### config.mk
export PLATFORM = ihp-sg13g2
export DESIGN_NAME = collision_engine
export DESIGN_NICKNAME = d
export VERILOG_FILES = /design/src/rtl/collision_engine.sv
export SDC_FILE = /design/constraint.sdc
export NUM_CORES = 1
export LEC_CHECK = 0
export BUFFER_PORTS_ARGS = -buffer_cell sg13g2_buf_2
export CAP_MARGIN = 10
export CORE_MARGIN = 18
export CORE_UTILIZATION = 50
export DETAILED_ROUTE_END_ITERATION = 8
export PLACE_DENSITY = 0.79
export SETUP_SLACK_MARGIN = 0.1
export SLEW_MARGIN = 10
export SYNTH_ARGS = -nofsm -noshare
export SYNTH_HDL_FRONTEND = slang
export SYNTH_SLANG_ARGS = --single-unit
### constraint.sdc
create_clock -name clk -period 6.66 [get_ports clk]
set_clock_uncertainty 0.2 [all_clocks]
set_input_delay 0.999 -clock clk [delete_from_list [all_inputs] [get_ports clk]]
set_output_delay 0.999 -clock clk [all_outputs]
set_load 0.03 [all_outputs]
### src/rtl/collision_engine.sv
// Purpose : per-frame ball/paddle collision check with hit holdoff, saturating score,
//           and optional wall/miss detection (enabled by macro COLLISION_WALL_EN).
// Latency : frame_tick at edge E -> hit visible in the cycle after edge E+NUM_PADDLES+1.
// Backpressure: none; frame_tick arriving while busy=1 is dropped with no side effect.
//
// Ports:
//   clk, rst               clock, asynchronous active-high reset
//   frame_tick             one-cycle pulse per video frame, starts a check
//   ball_row/ball_col      ball top-left corner (COORD_W each)
//   paddle_row/paddle_col  paddle i in bits [i*COORD_W +: COORD_W]
//   hit, hit_idx           accepted-collision pulse and lowest matching paddle (held)
//   score                  saturating count of accepted hits
//   busy                   high from coordinate latch to end of REPORT
//   wall_hit, miss         wall/miss pulses (constant 0 unless COLLISION_WALL_EN)
module collision_engine #(
  parameter int COORD_W     = 16,
  parameter int NUM_PADDLES = 2,
  parameter int BALL_SIZE   = 8,
  parameter int PAD_W       = 8,
  parameter int PAD_H       = 32,
  parameter int HOLDOFF     = 4,
  parameter int SCORE_W     = 8,
  parameter int SCREEN_W    = 640,
  parameter int SCREEN_H    = 480,
  localparam int IDX_W      = (NUM_PADDLES > 1) ? $clog2(NUM_PADDLES) : 1
) (
  input  logic                           clk,
  input  logic                           rst,
  input  logic                           frame_tick,
  input  logic [COORD_W-1:0]             ball_row,
  input  logic [COORD_W-1:0]             ball_col,
  input  logic [NUM_PADDLES*COORD_W-1:0] paddle_row,
  input  logic [NUM_PADDLES*COORD_W-1:0] paddle_col,
  output logic                           hit,
  output logic [IDX_W-1:0]               hit_idx,
  output logic [SCORE_W-1:0]             score,
  output logic                           busy,
  output logic                           wall_hit,
  output logic                           miss
);

  localparam int SUM_W = COORD_W + 1;
  localparam int HO_W  = (HOLDOFF > 0) ? $clog2(HOLDOFF + 1) : 1;
  localparam logic [IDX_W-1:0] LAST_IDX = IDX_W'(NUM_PADDLES - 1);

  typedef enum logic [1:0] {S_IDLE, S_SCAN, S_REPORT} state_t;

  state_t                         state_q, state_d;
  logic [COORD_W-1:0]             ball_row_q, ball_row_d;
  logic [COORD_W-1:0]             ball_col_q, ball_col_d;
  logic [NUM_PADDLES*COORD_W-1:0] prow_q, prow_d;
  logic [NUM_PADDLES*COORD_W-1:0] pcol_q, pcol_d;
  logic [IDX_W-1:0]               scan_idx_q, scan_idx_d;
  logic                           match_q, match_d;
  logic [IDX_W-1:0]               match_idx_q, match_idx_d;
  logic                           suppress_q, suppress_d;
  logic [HO_W-1:0]                holdoff_q, holdoff_d;
  logic                           hit_q, hit_d;
  logic [IDX_W-1:0]               hit_idx_q, hit_idx_d;
  logic [SCORE_W-1:0]             score_q, score_d;
  logic                           busy_q, busy_d;
  logic                           wall_hit_q, wall_hit_d;
  logic                           miss_q, miss_d;

  // Overlap test for the paddle under the scan index; one extra bit keeps
  // coordinate+size sums from wrapping near the top of the coordinate range.
  logic [COORD_W-1:0] cur_prow, cur_pcol;
  logic [SUM_W-1:0]   b_row_x, b_col_x, p_row_x, p_col_x;
  logic               overlap;

  always_comb begin
    cur_prow = prow_q[int'(scan_idx_q)*COORD_W +: COORD_W];
    cur_pcol = pcol_q[int'(scan_idx_q)*COORD_W +: COORD_W];
    b_row_x  = {1'b0, ball_row_q};
    b_col_x  = {1'b0, ball_col_q};
    p_row_x  = {1'b0, cur_prow};
    p_col_x  = {1'b0, cur_pcol};
    overlap  = (b_col_x < p_col_x + SUM_W'(PAD_W))     &&
               (p_col_x < b_col_x + SUM_W'(BALL_SIZE)) &&
               (b_row_x < p_row_x + SUM_W'(PAD_H))     &&
               (p_row_x < b_row_x + SUM_W'(BALL_SIZE));
  end

`ifdef COLLISION_WALL_EN
  logic wall_edge, side_edge;
  always_comb begin
    wall_edge = (ball_row_q == '0) ||
                (b_row_x + SUM_W'(BALL_SIZE) >= SUM_W'(SCREEN_H));
    side_edge = (ball_col_q == '0) ||
                (b_col_x + SUM_W'(BALL_SIZE) >= SUM_W'(SCREEN_W));
  end
`endif

  always_comb begin
    state_d     = state_q;
    ball_row_d  = ball_row_q;
    ball_col_d  = ball_col_q;
    prow_d      = prow_q;
    pcol_d      = pcol_q;
    scan_idx_d  = scan_idx_q;
    match_d     = match_q;
    match_idx_d = match_idx_q;
    suppress_d  = suppress_q;
    holdoff_d   = holdoff_q;
    hit_d       = 1'b0;
    hit_idx_d   = hit_idx_q;
    score_d     = score_q;
    wall_hit_d  = 1'b0;
    miss_d      = 1'b0;

    case (state_q)
      S_IDLE: begin
        if (frame_tick) begin
          ball_row_d = ball_row;
          ball_col_d = ball_col;
          prow_d     = paddle_row;
          pcol_d     = paddle_col;
          match_d    = 1'b0;
          scan_idx_d = '0;
          // The gate for this frame is taken from the counter before it is
          // decremented, so exactly HOLDOFF frames after a hit are suppressed.
          suppress_d = (holdoff_q != '0);
          if (holdoff_q != '0) holdoff_d = holdoff_q - 1'b1;
          state_d    = S_SCAN;
        end
      end
      S_SCAN: begin
        if (overlap && !match_q) begin
          match_d     = 1'b1;
          match_idx_d = scan_idx_q;
        end
        if (scan_idx_q == LAST_IDX) state_d = S_REPORT;
        else                        scan_idx_d = scan_idx_q + 1'b1;
      end
      S_REPORT: begin
        if (match_q && !suppress_q) begin
          hit_d     = 1'b1;
          hit_idx_d = match_idx_q;
          score_d   = (score_q == '1) ? score_q : score_q + 1'b1;
          holdoff_d = HO_W'(HOLDOFF);
        end
`ifdef COLLISION_WALL_EN
        wall_hit_d = wall_edge;
        miss_d     = side_edge && !match_q;
        if (side_edge && !match_q) score_d = '0;
`endif
        state_d = S_IDLE;
      end
      default: state_d = S_IDLE;
    endcase

    busy_d = (state_d != S_IDLE);
  end

  always_ff @(posedge clk or posedge rst) begin
    if (rst) begin
      state_q     <= S_IDLE;
      ball_row_q  <= '0;
      ball_col_q  <= '0;
      prow_q      <= '0;
      pcol_q      <= '0;
      scan_idx_q  <= '0;
      match_q     <= 1'b0;
      match_idx_q <= '0;
      suppress_q  <= 1'b0;
      holdoff_q   <= '0;
      hit_q       <= 1'b0;
      hit_idx_q   <= '0;
      score_q     <= '0;
      busy_q      <= 1'b0;
      wall_hit_q  <= 1'b0;
      miss_q      <= 1'b0;
    end else begin
      state_q     <= state_d;
      ball_row_q  <= ball_row_d;
      ball_col_q  <= ball_col_d;
      prow_q      <= prow_d;
      pcol_q      <= pcol_d;
      scan_idx_q  <= scan_idx_d;
      match_q     <= match_d;
      match_idx_q <= match_idx_d;
      suppress_q  <= suppress_d;
      holdoff_q   <= holdoff_d;
      hit_q       <= hit_d;
      hit_idx_q   <= hit_idx_d;
      score_q     <= score_d;
      busy_q      <= busy_d;
      wall_hit_q  <= wall_hit_d;
      miss_q      <= miss_d;
    end
  end

  assign hit      = hit_q;
  assign hit_idx  = hit_idx_q;
  assign score    = score_q;
  assign busy     = busy_q;
  assign wall_hit = wall_hit_q;
  assign miss     = miss_q;

endmodule

### ihp-sg13g2_excerpts/config.mk
# Some lines of ihp-sg13g2/config.mk
# The design's config.mk overrides what is set with ?=.
export DONT_USE_CELLS += \
sg13g2_lgcp_1 \
sg13g2_sighold \
sg13g2_slgcp_1 \
sg13g2_dfrbp_2
export IO_PLACER_V ?= Metal2
export IO_PLACER_H ?= Metal3
export CORE_MARGIN ?= 17.5
export PLACE_DENSITY ?= 0.65
export MIN_ROUTING_LAYER    ?= Metal2
export MAX_ROUTING_LAYER    ?= Metal5
### ihp-sg13g2_excerpts/tech.lef
# Some lines of ihp-sg13g2/lef/sg13g2_tech.lef
LAYER Metal2
  TYPE ROUTING ;
  DIRECTION VERTICAL ;
  PITCH 0.48 ;
  WIDTH 0.20 ;
END Metal2
LAYER Metal3
  TYPE ROUTING ;
  DIRECTION HORIZONTAL ;
  PITCH 0.42 ;
  WIDTH 0.20 ;
END Metal3
LAYER Metal4
  TYPE ROUTING ;
  DIRECTION VERTICAL ;
  PITCH 0.48 ;
  WIDTH 0.20 ;
END Metal4
LAYER Metal5
  TYPE ROUTING ;
  DIRECTION HORIZONTAL ;
  PITCH 0.42 ;
  WIDTH 0.20 ;
END Metal5
# Some lines of ihp-sg13g2/lef/sg13g2_stdcell.lef
SITE CoreSite
  CLASS CORE ;
  SIZE 0.48 BY 3.78 ;
END CoreSite
### ihp-sg13g2_excerpts/setRC.tcl
# Some lines of ihp-sg13g2/setRC.tcl
# Resistance in kohm and capacitance in pF, per um of wire. Final timing uses extracted values instead.
set_layer_rc -layer Metal2 -resistance 2.53519E-03 -capacitance 1.69121E-04
set_layer_rc -layer Metal3 -resistance 1.54329E-03 -capacitance 1.82832E-04
set_layer_rc -layer Metal4 -resistance 6.31424E-04 -capacitance 1.66454E-04
set_layer_rc -layer Metal5 -resistance 6.84051E-04 -capacitance 8.57431E-05
set_wire_rc -signal -resistance 2.07259E-03 -capacitance 1.73072E-04
set_wire_rc -clock -resistance 2.48603E-03 -capacitance 1.44812E-04
### ihp-sg13g2_excerpts/cells.lib
/* Parts of the Liberty data used for synthesis and timing (excerpt, values as in the source).
   Cells: for some kinds of gate, the type with the most instances after synthesis of the first run.
   It also covers part of the worst setup path after synthesis of the first run. Delay tables are
   given for some arcs of that path. The other tables are samples, cut to their first index points.
   Everything else is left out. */
/* ihp-sg13g2/lib/sg13g2_stdcell_typ_1p20V_25C.lib */
library (sg13g2_stdcell_typ_1p20V_25C) {
  delay_model : table_lookup;
  capacitive_load_unit (1,pf);
  leakage_power_unit : "1pW";
  time_unit : "1ns";
  voltage_unit : "1V";
  input_threshold_pct_fall : 50;
  input_threshold_pct_rise : 50;
  nom_temperature : 25;
  nom_voltage : 1.2;
  output_threshold_pct_fall : 50;
  output_threshold_pct_rise : 50;
  slew_lower_threshold_pct_fall : 20;
  slew_lower_threshold_pct_rise : 20;
  slew_upper_threshold_pct_fall : 80;
  slew_upper_threshold_pct_rise : 80;
  operating_conditions (sg13g2_stdcell_typ_1p20V_25C) {
    process : 1;
    temperature : 25;
    voltage : 1.2;
  }
  power_lut_template (POWER_7x7ds1) {
    variable_1 : input_transition_time;
    variable_2 : total_output_net_capacitance;
  }
  lu_table_template (TIMING_DELAY_7x7ds1) {
    variable_1 : input_net_transition;
    variable_2 : total_output_net_capacitance;
  }
  power_lut_template (passive_POWER_7x1ds1) {
    variable_1 : input_transition_time;
  }
  cell (sg13g2_dfrbpq_1) {
    area : 48.9888;
    cell_leakage_power : 510.516;
    pin (Q) {
      direction : "output";
      function : "IQ";
      timing () {
        related_pin : "CLK";
        timing_sense : non_unate;
        timing_type : rising_edge;
        cell_fall (TIMING_DELAY_7x7ds1) {
          index_1 ("0.0186, 0.0966, 0.174, 0.3294, 0.6408, 1.263, 2.5074");
          index_2 ("0.001, 0.0234, 0.039, 0.0648, 0.108, 0.18, 0.3");
          values ( \
            "0.154285, 0.209118, 0.243731, 0.300859, 0.396453, 0.555453, 0.820278", \
            "0.191894, 0.246853, 0.281603, 0.338701, 0.434144, 0.593605, 0.857955", \
            "0.217177, 0.272107, 0.306819, 0.363899, 0.459339, 0.618299, 0.883161", \
            "0.253708, 0.308658, 0.343414, 0.400468, 0.495945, 0.654813, 0.919667", \
            "0.304544, 0.359502, 0.394272, 0.451322, 0.546755, 0.705678, 0.97054", \
            "0.373717, 0.428682, 0.463415, 0.520528, 0.615938, 0.774976, 1.03977", \
            "0.460282, 0.51517, 0.549932, 0.607023, 0.702482, 0.861511, 1.12629" \
          );
        }
      }
    }
    pin (CLK) {
      direction : "input";
      capacitance : 0.00276968;
      internal_power () {
        rise_power (passive_POWER_7x1ds1) {
          index_1 ("0.0186, 0.0966");
          values ( \
            "0.0110468, 0.0106605" \
          );
        }
      }
    }
    pin (D) {
      direction : "input";
      capacitance : 0.00141962;
    }
    pin (RESET_B) {
      direction : "input";
      capacitance : 0.00508666;
    }
    ff (IQ,IQN) {
      clear : "RESET_B'";
      clocked_on : "CLK";
      next_state : "D";
    }
  }
  cell (sg13g2_mux2_1) {
    area : 18.144;
    cell_leakage_power : 246.339;
    pin (X) {
      direction : "output";
      function : "(!S*A0)+(S*A1)";
      internal_power () {
        related_pin : "S";
        rise_power (POWER_7x7ds1) {
          index_1 ("0.0186, 0.0966");
          index_2 ("0.001, 0.0234, 0.039");
          values ( \
            "0.00907677, 0.00945737, 0.00948487", \
            "0.00898543, 0.00934673, 0.00940513" \
          );
        }
      }
    }
    pin (A0) {
      direction : "input";
      capacitance : 0.00278055;
    }
    pin (A1) {
      direction : "input";
      capacitance : 0.00288461;
    }
    pin (S) {
      direction : "input";
      capacitance : 0.00505031;
    }
  }
  cell (sg13g2_nand2_1) {
    area : 7.2576;
    cell_leakage_power : 81.2456;
    pin (Y) {
      direction : "output";
      function : "!(A*B)";
    }
    pin (A) {
      direction : "input";
      capacitance : 0.00288593;
    }
    pin (B) {
      direction : "input";
      capacitance : 0.00297812;
    }
  }
  cell (sg13g2_nor2_1) {
    area : 7.2576;
    cell_leakage_power : 82.9235;
    pin (Y) {
      direction : "output";
      function : "!(A+B)";
    }
    pin (A) {
      direction : "input";
      capacitance : 0.00304068;
    }
    pin (B) {
      direction : "input";
      capacitance : 0.00291906;
    }
  }
  cell (sg13g2_o21ai_1) {
    area : 9.072;
    cell_leakage_power : 126.64;
    pin (Y) {
      direction : "output";
      function : "!((A1+A2)*B1)";
      timing () {
        related_pin : "A1";
        timing_sense : negative_unate;
        timing_type : combinational;
        cell_rise (TIMING_DELAY_7x7ds1) {
          index_1 ("0.0186, 0.0966, 0.174, 0.3294, 0.6408, 1.263, 2.5074");
          index_2 ("0.001, 0.0234, 0.039, 0.0648, 0.108, 0.18, 0.3");
          values ( \
            "0.0668415, 0.223627, 0.330984, 0.508018, 0.804765, 1.29807, 2.12143", \
            "0.0953483, 0.256032, 0.363672, 0.540956, 0.837477, 1.33134, 2.15476", \
            "0.113884, 0.283765, 0.391799, 0.569293, 0.86581, 1.36012, 2.18272", \
            "0.14018, 0.334521, 0.447091, 0.626565, 0.923634, 1.41808, 2.24234", \
            "0.177062, 0.419033, 0.545726, 0.737104, 1.04045, 1.5361, 2.35958", \
            "0.230108, 0.545586, 0.69841, 0.92049, 1.25197, 1.76604, 2.59242", \
            "0.311662, 0.729801, 0.929623, 1.20332, 1.59581, 2.17108, 3.04503" \
          );
        }
      }
    }
    pin (A1) {
      direction : "input";
      capacitance : 0.00337155;
    }
    pin (A2) {
      direction : "input";
      capacitance : 0.0033406;
    }
    pin (B1) {
      direction : "input";
      capacitance : 0.00320963;
    }
  }
}
# Use of the excerpt's cells after synthesis of the first run
[synth_cell_usage]
columns = ["cell_type", "n", "total_area_um2"]
rows = [
  ["dfrbpq_1", 116, 5682.7],
  ["mux2_1", 96, 1741.8],
  ["o21ai_1", 93, 843.7],
  ["nand2_1", 73, 529.8],
  ["nor2_1", 56, 406.4],
  ["types not in the excerpt (30)", 404, 4081.5],
  ["total", 838, 13286.0],
]

# Worst setup path after synthesis of the first run, arc by arc
# OpenSTA, ideal clock, no wires.
[synth_launch]
kind = "flip-flop to flip-flop"
launch_clock_arrival_ns = 0.0000
[synth_arcs]
columns = ["cell_type", "pins", "edges", "input_transition_ns", "load_cap_pF", "cell_delay_ns", "out_arrival_ns"]
rows = [
  ["dfrbpq_1", "CLK -> Q", "rise -> fall", 0.0000, 0.0168, 0.1839, 0.1839],
  ["buf_16", "A -> X", "fall -> fall", 0.0597, 0.0373, 0.0892, 0.2730],
  ["mux2_2", "S -> X", "fall -> rise", 0.0243, 0.0087, 0.1431, 0.4162],
  ["buf_8", "A -> X", "rise -> rise", 0.0402, 0.0315, 0.0784, 0.4945],
  ["nand4_1", "C -> Y", "rise -> fall", 0.0300, 0.0078, 0.1373, 0.6318],
  ["or4_1", "C -> X", "fall -> fall", 0.1228, 0.0026, 0.2053, 0.8370],
  ["buf_2", "A -> X", "fall -> fall", 0.0414, 0.0149, 0.0904, 0.9275],
  ["o21ai_1", "A1 -> Y", "fall -> rise", 0.0365, 0.0031, 0.0881, 1.0156],
  ["a21oi_1", "A2 -> Y", "rise -> fall", 0.0777, 0.0023, 0.0714, 1.0871],
  ["or3_1", "C -> X", "fall -> fall", 0.0416, 0.0062, 0.1386, 1.2257],
  ["a22oi_1", "A1 -> Y", "fall -> rise", 0.0441, 0.0033, 0.0769, 1.3026],
  ["o21ai_1", "B1 -> Y", "rise -> fall", 0.0713, 0.0030, 0.0541, 1.3568],
  ["a221oi_1", "A1 -> Y", "fall -> rise", 0.0435, 0.0078, 0.1769, 1.5336],
  ["mux2_1", "S -> X", "rise -> fall", 0.1664, 0.0014, 0.1924, 1.7260],
]
[synth_capture]
t_arrival_ns = 1.7260
t_required_ns = 6.3380
setup_slack_ns = 4.6120

==> results.cfg, run 1 <==
[outcome]
status = finished, violations left
violations = max-fanout violations

[cells_and_area]
final_cells = 1000
areaGrowthSynthToFinish_pct = 17.1
fin_util_pct = 60.2
postLayoutCellArea_um2 = 15600
final_common_cell = dfrbpq_1
post_route_cells_drive_above_1_share_pct = 16.4
diodes = 0
final_nets = 1089
layout.cells.most_common_list = dfrbpq_1, buf_2, mux2_1, o21ai_1, nand2_1

[route]
drt-total-wl_um = 27100
route.antenna.remaining_nets = 0
route.metal4.wl_um = 1240
drc_errors = 0
wire_per_inst_um = 27.1
wl_metal2_um = 14200
dr_wl_metal3_um = 11700
vias = 6530
first_pass_iters = 5
drt_iter0_drc = 310
via_per_inst = 6.53

[floorplanning]
nWellTaps = 0
coreArea_um2 = 25800
core.rowCount = 42
fp.dieW_um = 199
start_util_pct = 51.4
ios = 112
dieArea_um2 = 39600
fp.dieH_um = 199

[worst_setup_path]
critPathBufInv = 2
crit_path_start = scan_idx_q$_DFFE_PP0P_
crit_slowest_cell = nand3_1
worstPathMaxFanout = 8
critPathTopFamily = compound AO/OA/AOI/OAI gates
crit_required_ns = 6.70
cp.arrival_ns = 2.80
critical_path_class = reg -> reg
rrSetupSlack_ns = 3.90
start_kind = flop
end_kind = flop
cp_slowest_stage_delay_ns = 0.31
r2r-start = scan_idx_q$_DFFE_PP0P_
worstPathCellList = buf_1 -> buf_1 -> nand3_1 -> a22oi_1 -> nand3_1 -> o21ai_1 -> a21oi_1 -> and3_1 -> a221oi_1 -> nand3b_1 -> a221oi_1 -> mux2_1

[timing]
fmax_mhz = 362
finalCriticalPeriod_ns = 2.76
rsz0062_at_grt = false
tns_ns = 0
maxSlewViolCount = 0
timing.slew.headroom_pct = 84.3
period_share_pct = 41.4
setup_viol = 0
finalHoldViolCount = 0
fin_ws_ns = 3.90
worst_slew_pin_slew_ns = 0.395
drv_fanout = 1

[grt]
grt_max_degree = 17
overflow = 0
grt_use_total_pct = 9.21
grt_pass1_vias = 6568
antenna_found_initial = 0
grt_pass1_wl_um = 42500

[yosys]
syn_area_um2 = 13300
synth_cell_types = 35
seq_area_frac_synth_pct = 42.8
yosys_warnings = 1
synth.avg_cell_area_um2 = 15.9
ys_ff_latch = 116
syn-instance-count = 838

[power]
vdd_drop_max_mv = 2.84
p_seq_share_pct = 39.4
power.switching_mw = 1.27
p_int_mw = 2.76
leakagePower_nw = 760
clkPwrFrac_pct = 24.9
power_frac_comb_pct = 35.7
switching_share_pct = 31.5
power_density_nw_per_um2 = 259

[placed_design]
placed_cells = 939
gp_congestion = 0.525
placed_area_um2 = 14000
place.detailed.hpwl_um = 20500
place_ws_ns = 3.95
port-buffer-count = 109

[clocking]
cts_tree = done
clk_pin_slew_ns = 0.02
cts.path.max_buffers = 3
clock-sinks = 116
cts_setup_buffers = 0
clk_latency_ns = 0.37
cts_resized = 0
cts_buffers = 49
cts_root_buffer = buf_8
cts_hold_repair.buffers = 0
ctsHtreeMaxLevel = 5

[worst_hold_path]
hold_path.class = reg -> reg
hold_start = score[2]$_DFFE_PP0P_

[flow_run]
maxCapViolCount = 0
==> cell usage after synthesis, drive strengths merged <==
library cell,n,area [um^2]
nor2,56,406
nand4,17,185
nor4,6,65.3
or3,5,63.5
dfrbpq,116,5680
a21oi,53,492
nor2b,11,99.8
tielo,1,7.26
a221oi,13,189
or2,11,99.8
nand3,32,290
and4,4,58.1
xnor2,18,261
and3,8,102
inv,43,236
nand2b,7,63.5
nor3,27,252
a21o,15,191
nand3b,3,38.1
and2,31,281
or4,3,43.5
buf,66,702
xor2,5,72.6
nand2,73,530
a22oi,23,250
o21ai,93,844
mux2,98,1780
==> registers in the layout, summed over array words and instances (netlist names) <==
name and cells:
holdoff_q 3, busy 1, match_idx_q 1, ball_row_q 16, match_q 1, hit 1
score 8, state_q 2, hit_idx 1, scan_idx_q 1, pcol_q 32, prow_q 32
suppress_q 1, ball_col_q 16
==> power groups by stage <==
| stage | Combinational, mW | Sequential, mW | Clock (mW) |
|---|---|---|---|
| final | 1.44 | 1.59 | 1.00 |
| after global routing | 1.59 | 1.62 | 1.05 |
| after CTS | 1.42 | 1.58 | 1.01 |
| after detailed placement | 1.40 | 1.59 | 0 |
| after global placement | 1.37 | 1.58 | 0 |
| after floorplan | 1.26 | 1.50 | 0 |
==> routing by layer <==
| layer | part of all wire, % | GRT usage [%] |
|---|---|---|
| Metal5 | 0.0074 | 0 |
| Metal4 | 4.6 | 0.145 |
| Metal3 | 43 | 14.3 |
| Metal2 | 52 | 23.3 |
==> stage by stage <==
step | hold slack, ns | total power [mW]
after floorplan | 0.0479 | 2.76
after global placement | 0.0814 | 2.95
after detailed placement | 0.0849 | 2.99
after CTS | 0.0910 | 4.01
after global routing | 0.116 | 4.25
final | 0.0914 | 4.03
==> final timing paths <==
| check | cells after the start | to |
|---|---|---|
| worst min register to register | 1 | score[2]$_DFFE_PP0P_ |
| worst max register to register | 12 | match_idx_q$_DFFE_PP0P_ |
| max in group asynchronous | 6 | prow_q[5]$_DFFE_PP0P_ |
| worst max-delay path | 12 | match_idx_q$_DFFE_PP0P_ |
| worst min-delay path | 1 | score[2]$_DFFE_PP0P_ |
| min in group asynchronous | 2 | prow_q[0]$_DFFE_PP0P_ |
==> final cells by class <==
type,instances,area (um^2)
clock buffer,49,1500
clock inverter,12,65.3
fill,1289,10300
inverter,43,236
multi-input combinational,612,6660
sequential,116,5680
tie,2,14.5
timing repair buffer,166,1400
==> cell families (layout without fill, tap and decap cells) <==
family / Yosys count / count (layout) / share of synthesized area, %
AOI/OAI and AO/OA: 197 / 197 / 14.8
muxes: 98 / 98 / 13.4
xor gates and xnor gates: 23 / 23 / 2.51
and+or+nand+nor: 294 / 294 / 19.4
buffers and inverters: 109 / 270 / 7.06
other: 1 / 2 / 0.0546
DFF: 116 / 116 / 42.8
No activity file was read; power rests on OpenSTA's default activity.
==> run 2, diff against run 1 <==
- ABC_AREA: not set -> 1
- PLACE_DENSITY: 0.79 -> 0.83
- clock period: 6.66 -> 2.3 ns (I/O delays scaled with it)
==> results.cfg, run 2 <==
[outcome]
status = finished, violations left
violations = max-fanout violations

[yosys]
muxShareOfSynthArea_pct = 9.27
ys_ff_latch = 116
synth_comb_area_leader = simple AND/OR/NAND/NOR gates
yosys_warnings = 1
yosys.area.top_type = dfrbpq_1
synth_xor_area_share_pct = 3.53
yosysMostFrequentCell = nand2_1
synth.avg_cell_area_um2 = 14.9
synth-simple-area-share_pct = 21.5
synth-compound-area-share_pct = 10.2
ys_top_cells_by_count = nand2_1, dfrbpq_1, inv_1
syn-instance-count = 801
yosys.area.top_type_share_pct = 47.6
synth_cell_types = 31
synth_flop_cell = dfrbpq_1
synth.area.top_cells = dfrbpq_1, nand2_1, mux2_1, a21oi_1, nor2_1
syn_area_um2 = 11900
seq_area_frac_synth_pct = 47.6

[grt]
grt_pass1_vias = 6377
overflow = 0
grt_use_total_pct = 10.1
antenna_found_initial = 0
grt_pass1_wl_um = 42300
grt_max_degree = 17

[cells_and_area]
diodes = 0
layout.cells.most_common_list = nand2_1, buf_2, inv_1, dfrbpq_1, dlygate4sd3_1
reg_top3 = pcol_q x32, prow_q x32
post_route_cells_drive_above_1_share_pct = 20.2
final_nets = 1220
final_common_cell = nand2_1
final_cells = 1131
nFillCells = 991
areaGrowthSynthToFinish_pct = 39.2

[worst_setup_path]
start_kind = flop
crit_required_ns = 2.35
rrSetupSlack_ns = 0.13
cp.arrival_ns = 2.22
end_kind = flop
worstPathMaxFanout = 8
critical_path_class = reg -> reg
worst_r2r_endpoint = match_idx_q$_DFFE_PP0P_
r2r-start = scan_idx_q$_DFFE_PP0P_
r2r_cells = 19

[timing]
timing.slew.headroom_pct = 82.8
drv_fanout = 1
fmax_mhz = 461
rsz0062_at_grt = true
fin_ws_ns = 0.132
setup_viol = 0
tns_ns = 0
finalCriticalPeriod_ns = 2.17
period_share_pct = 94.2
worst_slew_pin_slew_ns = 0.432
maxSlewViolCount = 0
finalHoldViolCount = 0

[clocking]
clock-sinks = 116
cts_tree = done
cts_buffers = 49
clk_pin_slew_ns = 0.02
ctsHtreeMaxLevel = 5
cts.path.max_buffers = 3
clk_latency_ns = 0.37
cts_root_buffer = buf_8

[placed_design]
port-buffer-count = 109
gp_congestion = 0.498
place.detailed.hpwl_um = 17800
place_ws_ns = -0.0211
placed_cells = 948

[floorplanning]
core.rowCount = 40
ios = 112
nWellTaps = 0
fp.dieH_um = 191
fp.dieW_um = 191
start_util_pct = 51.2
coreArea_um2 = 23300
dieArea_um2 = 36300

[route]
vias = 6395
route.antenna.remaining_nets = 0
drt_iter0_drc = 400
wire_per_inst_um = 24.3
drt-total-wl_um = 27500
first_pass_iters = 4
drc_errors = 0
via_per_inst = 5.65

[power]
power_density_nw_per_um2 = 683
vdd_drop_max_mv = 13.4
leakagePower_nw = 581

[worst_hold_path]
hold_start = score[5]$_DFFE_PP0P_
hold_path.class = reg -> reg
hold_end = score[5]$_DFFE_PP0P_
min_path_cells = 1

[flow_run]
maxCapViolCount = 0
## run 2: cell types whose count changed in the layout (fill, tap and decap cells not counted), sizes merged, moves of 33 or more
cell / before / now
nor2: 56 / 91
buf: 215 / 248
inv: 55 / 125
dlygate4sd3: 0 / 96
o21ai: 93 / 25
mux2: 98 / 61
nand2: 73 / 175
## run 2: what timing repair did
action / 4_1_cts / 5_1_grt
endpoints found under the hold margin: 96 / 0
setup buffers: 4 / 22
hold buffers: 96 / 0
gates resized for setup: 6 / 38
setup endpoints to repair: 2 / 2
pin swaps: 4 / 28
cloned: 0 / 0
## run 2: area by class of cell
type / instances / area (um^2) / share of cell area, %
clock buffers: 49 / 1500 / 9.05
clock inverters: 12 / 65.3 / 0.393
inverters: 113 / 630 / 3.79
multi-input cells: 544 / 5410 / 32.5
flip-flops and latches: 116 / 5690 / 34.2
tie cells: 2 / 14.5 / 0.0874
repair buffers: 295 / 3310 / 19.9
## run 2: how the worst max path moves through the flow
stage	startpoint	to	slack [ns]	cells after the start
detailed placement	scan_idx_q$_DFFE_PP0P_	match_idx_q$_DFFE_PP0P_	-0.02	21
global route	ball_col_q[4]$_DFFE_PP0P_	match_idx_q$_DFFE_PP0P_	-0.04	17
finish	scan_idx_q$_DFFE_PP0P_	match_idx_q$_DFFE_PP0P_	0.13	19
global placement	scan_idx_q$_DFFE_PP0P_	match_idx_q$_DFFE_PP0P_	0.09	21
floorplan	scan_idx_q$_DFFE_PP0P_	match_idx_q$_DFFE_PP0P_	0.20	18
CTS	ball_col_q[3]$_DFFE_PP0P_	match_idx_q$_DFFE_PP0P_	0.11	17
## run 2: cell families after synthesis
family	Yosys count
simple gates	325
other cells	1
xor+xnor	29
compound gates	129
buf+inv	140
flops	116
mux	61
## run 2: worst max-delay path, stage by stage, from the launching register on
cell and delay (ns):
dfrbpq_2 0.21, buf_8 0.09, o21ai_1 0.19, inv_2 0.08, nor3_2 0.12, nand3_1 0.16, nor3_2 0.17, nand2_2 0.09
buf_2 0.09, nand2_2 0.04, xnor2_1 0.10, nor2_2 0.05, nand2_2 0.04, nand2_2 0.05, nand2_2 0.03, nand2b_1 0.07
nor2_2 0.05, nand3_1 0.13, nand2_2 0.05, nand2_2 0.04
## run 2: routing by layer
metal / share of wire, % / vias up / track usage (%) / routed length, um
Metal1: - / 3315 / - / -
Metal2: 55 / 2838 / 27.0 / 15200
Metal3: 39 / 238 / 14.8 / 10900
Metal4: 5.3 / 4 / 0.246 / 1470
Metal5: 0.073 / - / 0 / 20
## run 2: power breakdown
group	internal [mW]	switching (mW)	total (mW)
Sequential	3.98	0.414	4.40
Combinational	1.78	2.28	4.06
Clock	2.07	0.826	2.90
## run 2: per-stage QoR
step	power, mW	instance area [um^2]	utilization, %	hold WS [ns]
global placement	7.85	13100	56.3	0.0867
detailed placement	7.96	13100	56.3	0.0853
global route	12.1	16600	71.3	0.110
CTS	11.0	16300	70.0	0.0914
finish	11.4	16600	71.3	0.0852
floorplan	7.17	11900	-	0.0697
==> run 3, diff against run 2 <==
- CORE_ASPECT_RATIO: not set -> 1.75
==> results.cfg, run 3 (synthesized netlist as in run 2, its figures left out) <==
[floorplanning]
start_util_pct = 51.3
fp.dieH_um = 240
coreArea_um2 = 23300
fp.dieW_um = 153
core.rowCount = 53
dieArea_um2 = 36700
ios = 112
nWellTaps = 0

[clocking]
cts_root_buffer = buf_8
clk_latency_ns = 0.37
cts_buffers = 49
cts.path.max_buffers = 3
clk_pin_slew_ns = 0.02
ctsHtreeMaxLevel = 5
clock-sinks = 116
cts_tree = done

[worst_setup_path]
worst-path-stages = 19
critical_path_class = reg -> reg
cp.arrival_ns = 2.23
worstPathMaxFanout = 6
end_kind = flop
crit_required_ns = 2.34
r2r_cells = 19
r2r-start = scan_idx_q$_DFFE_PP0P_
endpoint = match_idx_q$_DFFE_PP0P_
critPathBufInv = 1
crit_path_start = scan_idx_q$_DFFE_PP0P_
critPathTopFamily = simple AND/OR/NAND/NOR gates
rrSetupSlack_ns = 0.11
worst_r2r_endpoint = match_idx_q$_DFFE_PP0P_
worstPathCellList = buf_8 -> o21ai_1 -> nand2_2 -> nor3_2 -> nand3_1 -> nor3_2 -> nand2_2 -> nand2_2 -> nand3_1 -> nand2_1 -> nor2_1 -> nand2_1 -> nand2_2 -> nand2_2 -> nand2b_1 -> nor2_2 -> nand3_1 -> nand2_2 -> nand2_2
cp_slowest_stage_delay_ns = 0.22
crit_slowest_cell = dfrbpq_2
start_kind = flop
cpMostUsedCell = nand2_2

[timing]
drv_fanout = 1
fin_ws_ns = 0.109
finalHoldViolCount = 0
setup_viol = 0
timing.slew.headroom_pct = 88.2
tns_ns = 0
period_share_pct = 95.3
rsz0062_at_grt = true
maxSlewViolCount = 0
hold_ws_ns = 0.0661
worst_slew_pin_slew_ns = 0.297
finalCriticalPeriod_ns = 2.19
fmax_mhz = 456

[grt]
grt_use_total_pct = 10.6
grt_max_degree = 17
grt_pass1_vias = 6207
grt_pass1_wl_um = 44000
overflow = 0
antenna_found_initial = 0

[placed_design]
place.detailed.hpwl_um = 18900
placed_area_um2 = 13200
placed_cells = 954
port-buffer-count = 109
gp_congestion = 0.514
place_ws_ns = -0.000929

[route]
first_pass_iters = 4
vias = 6565
route.metal4.wl_um = 2240
drt-total-wl_um = 29400
route.antenna.remaining_nets = 0
drc_errors = 0
drt_iter0_drc = 467
dr_wl_metal3_um = 9780
via_per_inst = 5.84
wire_per_inst_um = 26.2
wl_metal2_um = 17400

[cells_and_area]
reg_top3 = pcol_q x32, prow_q x32
postLayoutCellArea_um2 = 16600
post_route_cells_drive_above_1_share_pct = 20.9
layout.cells.most_common_list = nand2_1, buf_2, inv_1, dfrbpq_1, dlygate4sd3_1
final_common_cell = nand2_1
final_nets = 1213
areaGrowthSynthToFinish_pct = 39.2
diodes = 0
final_cells = 1124

[power]
leakagePower_nw = 576
vdd_drop_max_mv = 17.9
power_density_nw_per_um2 = 689

[flow_run]
maxCapViolCount = 0

[worst_hold_path]
hold_path.class = in -> async

[outcome]
status = finished, violations left
violations = max-fanout violations
[run 3: cell types whose count changed in the layout (fill, tap and decap cells not counted), moves of 2 or more]
| cell | change |
|---|---|
| dfrbpq_2 | -2 |
| nand2_1 | -5 |
| nand2_2 | +5 |
| buf_1 | -8 |
| dfrbpq_1 | +2 |
[run 3: per-stage QoR]
step                      util, %  power (mW)
after global placement       56.6        7.90
after floorplan                 -        7.17
after detailed placement     56.6        8.01
after global routing         71.4        12.1
final                        71.4        11.4
after CTS                    70.2        11.1
[run 3: timing repair]
action | CTS | global route
hold buffers | 96 | 0
endpoints found under the hold margin | 96 | 0
gates resized for setup | 11 | 46
pin swaps | 1 | 21
setup buffers | 0 | 13
endpoints found under the setup margin | 2 | 2
[run 3: power breakdown]
group          switching (mW)  internal (mW)
combinational            2.36           1.79
clock                   0.826           2.07
sequential              0.423           3.98
[run 3: worst min-delay path by stage]
stage	from	to	depth (start not counted)
after floorplan	match_idx_q$_DFFE_PP0P_	match_idx_q$_DFFE_PP0P_	2
after global placement	prow_q[15]$_DFFE_PP0P_	prow_q[15]$_DFFE_PP0P_	2
after detailed placement	pcol_q[14]$_DFFE_PP0P_	pcol_q[14]$_DFFE_PP0P_	2
after CTS	rst	prow_q[5]$_DFFE_PP0P_	2
after global routing	rst	prow_q[5]$_DFFE_PP0P_	2
final	rst	prow_q[5]$_DFFE_PP0P_	2
[run 3: routing by layer]
metal | GRT usage [%] | vias up | part of all wire (%)
Metal1 | - | 3304 | -
Metal2 | 32.0 | 2937 | 59
Metal3 | 12.4 | 322 | 33
Metal4 | 0.818 | 2 | 7.6
Metal5 | 0 | - | 0.0034
[run 3: final cells by class]
class	count	area [um^2]
Inverter	113	631
Tie cell	2	14.5
Clock buffer	49	1500
Multi-Input combinational cell	544	5440
Clock inverter	12	65.3
Sequential cell	116	5690
Timing Repair Buffer	288	3280
Fill cell	1005	6650
[run 3: worst register-to-register path, delay by kind of cell, from the launching register on]
family	cells	stage delay, ns
simple gates	17	1.43
flops	1	0.22
compound gates	1	0.14
buf+inv	1	0.09
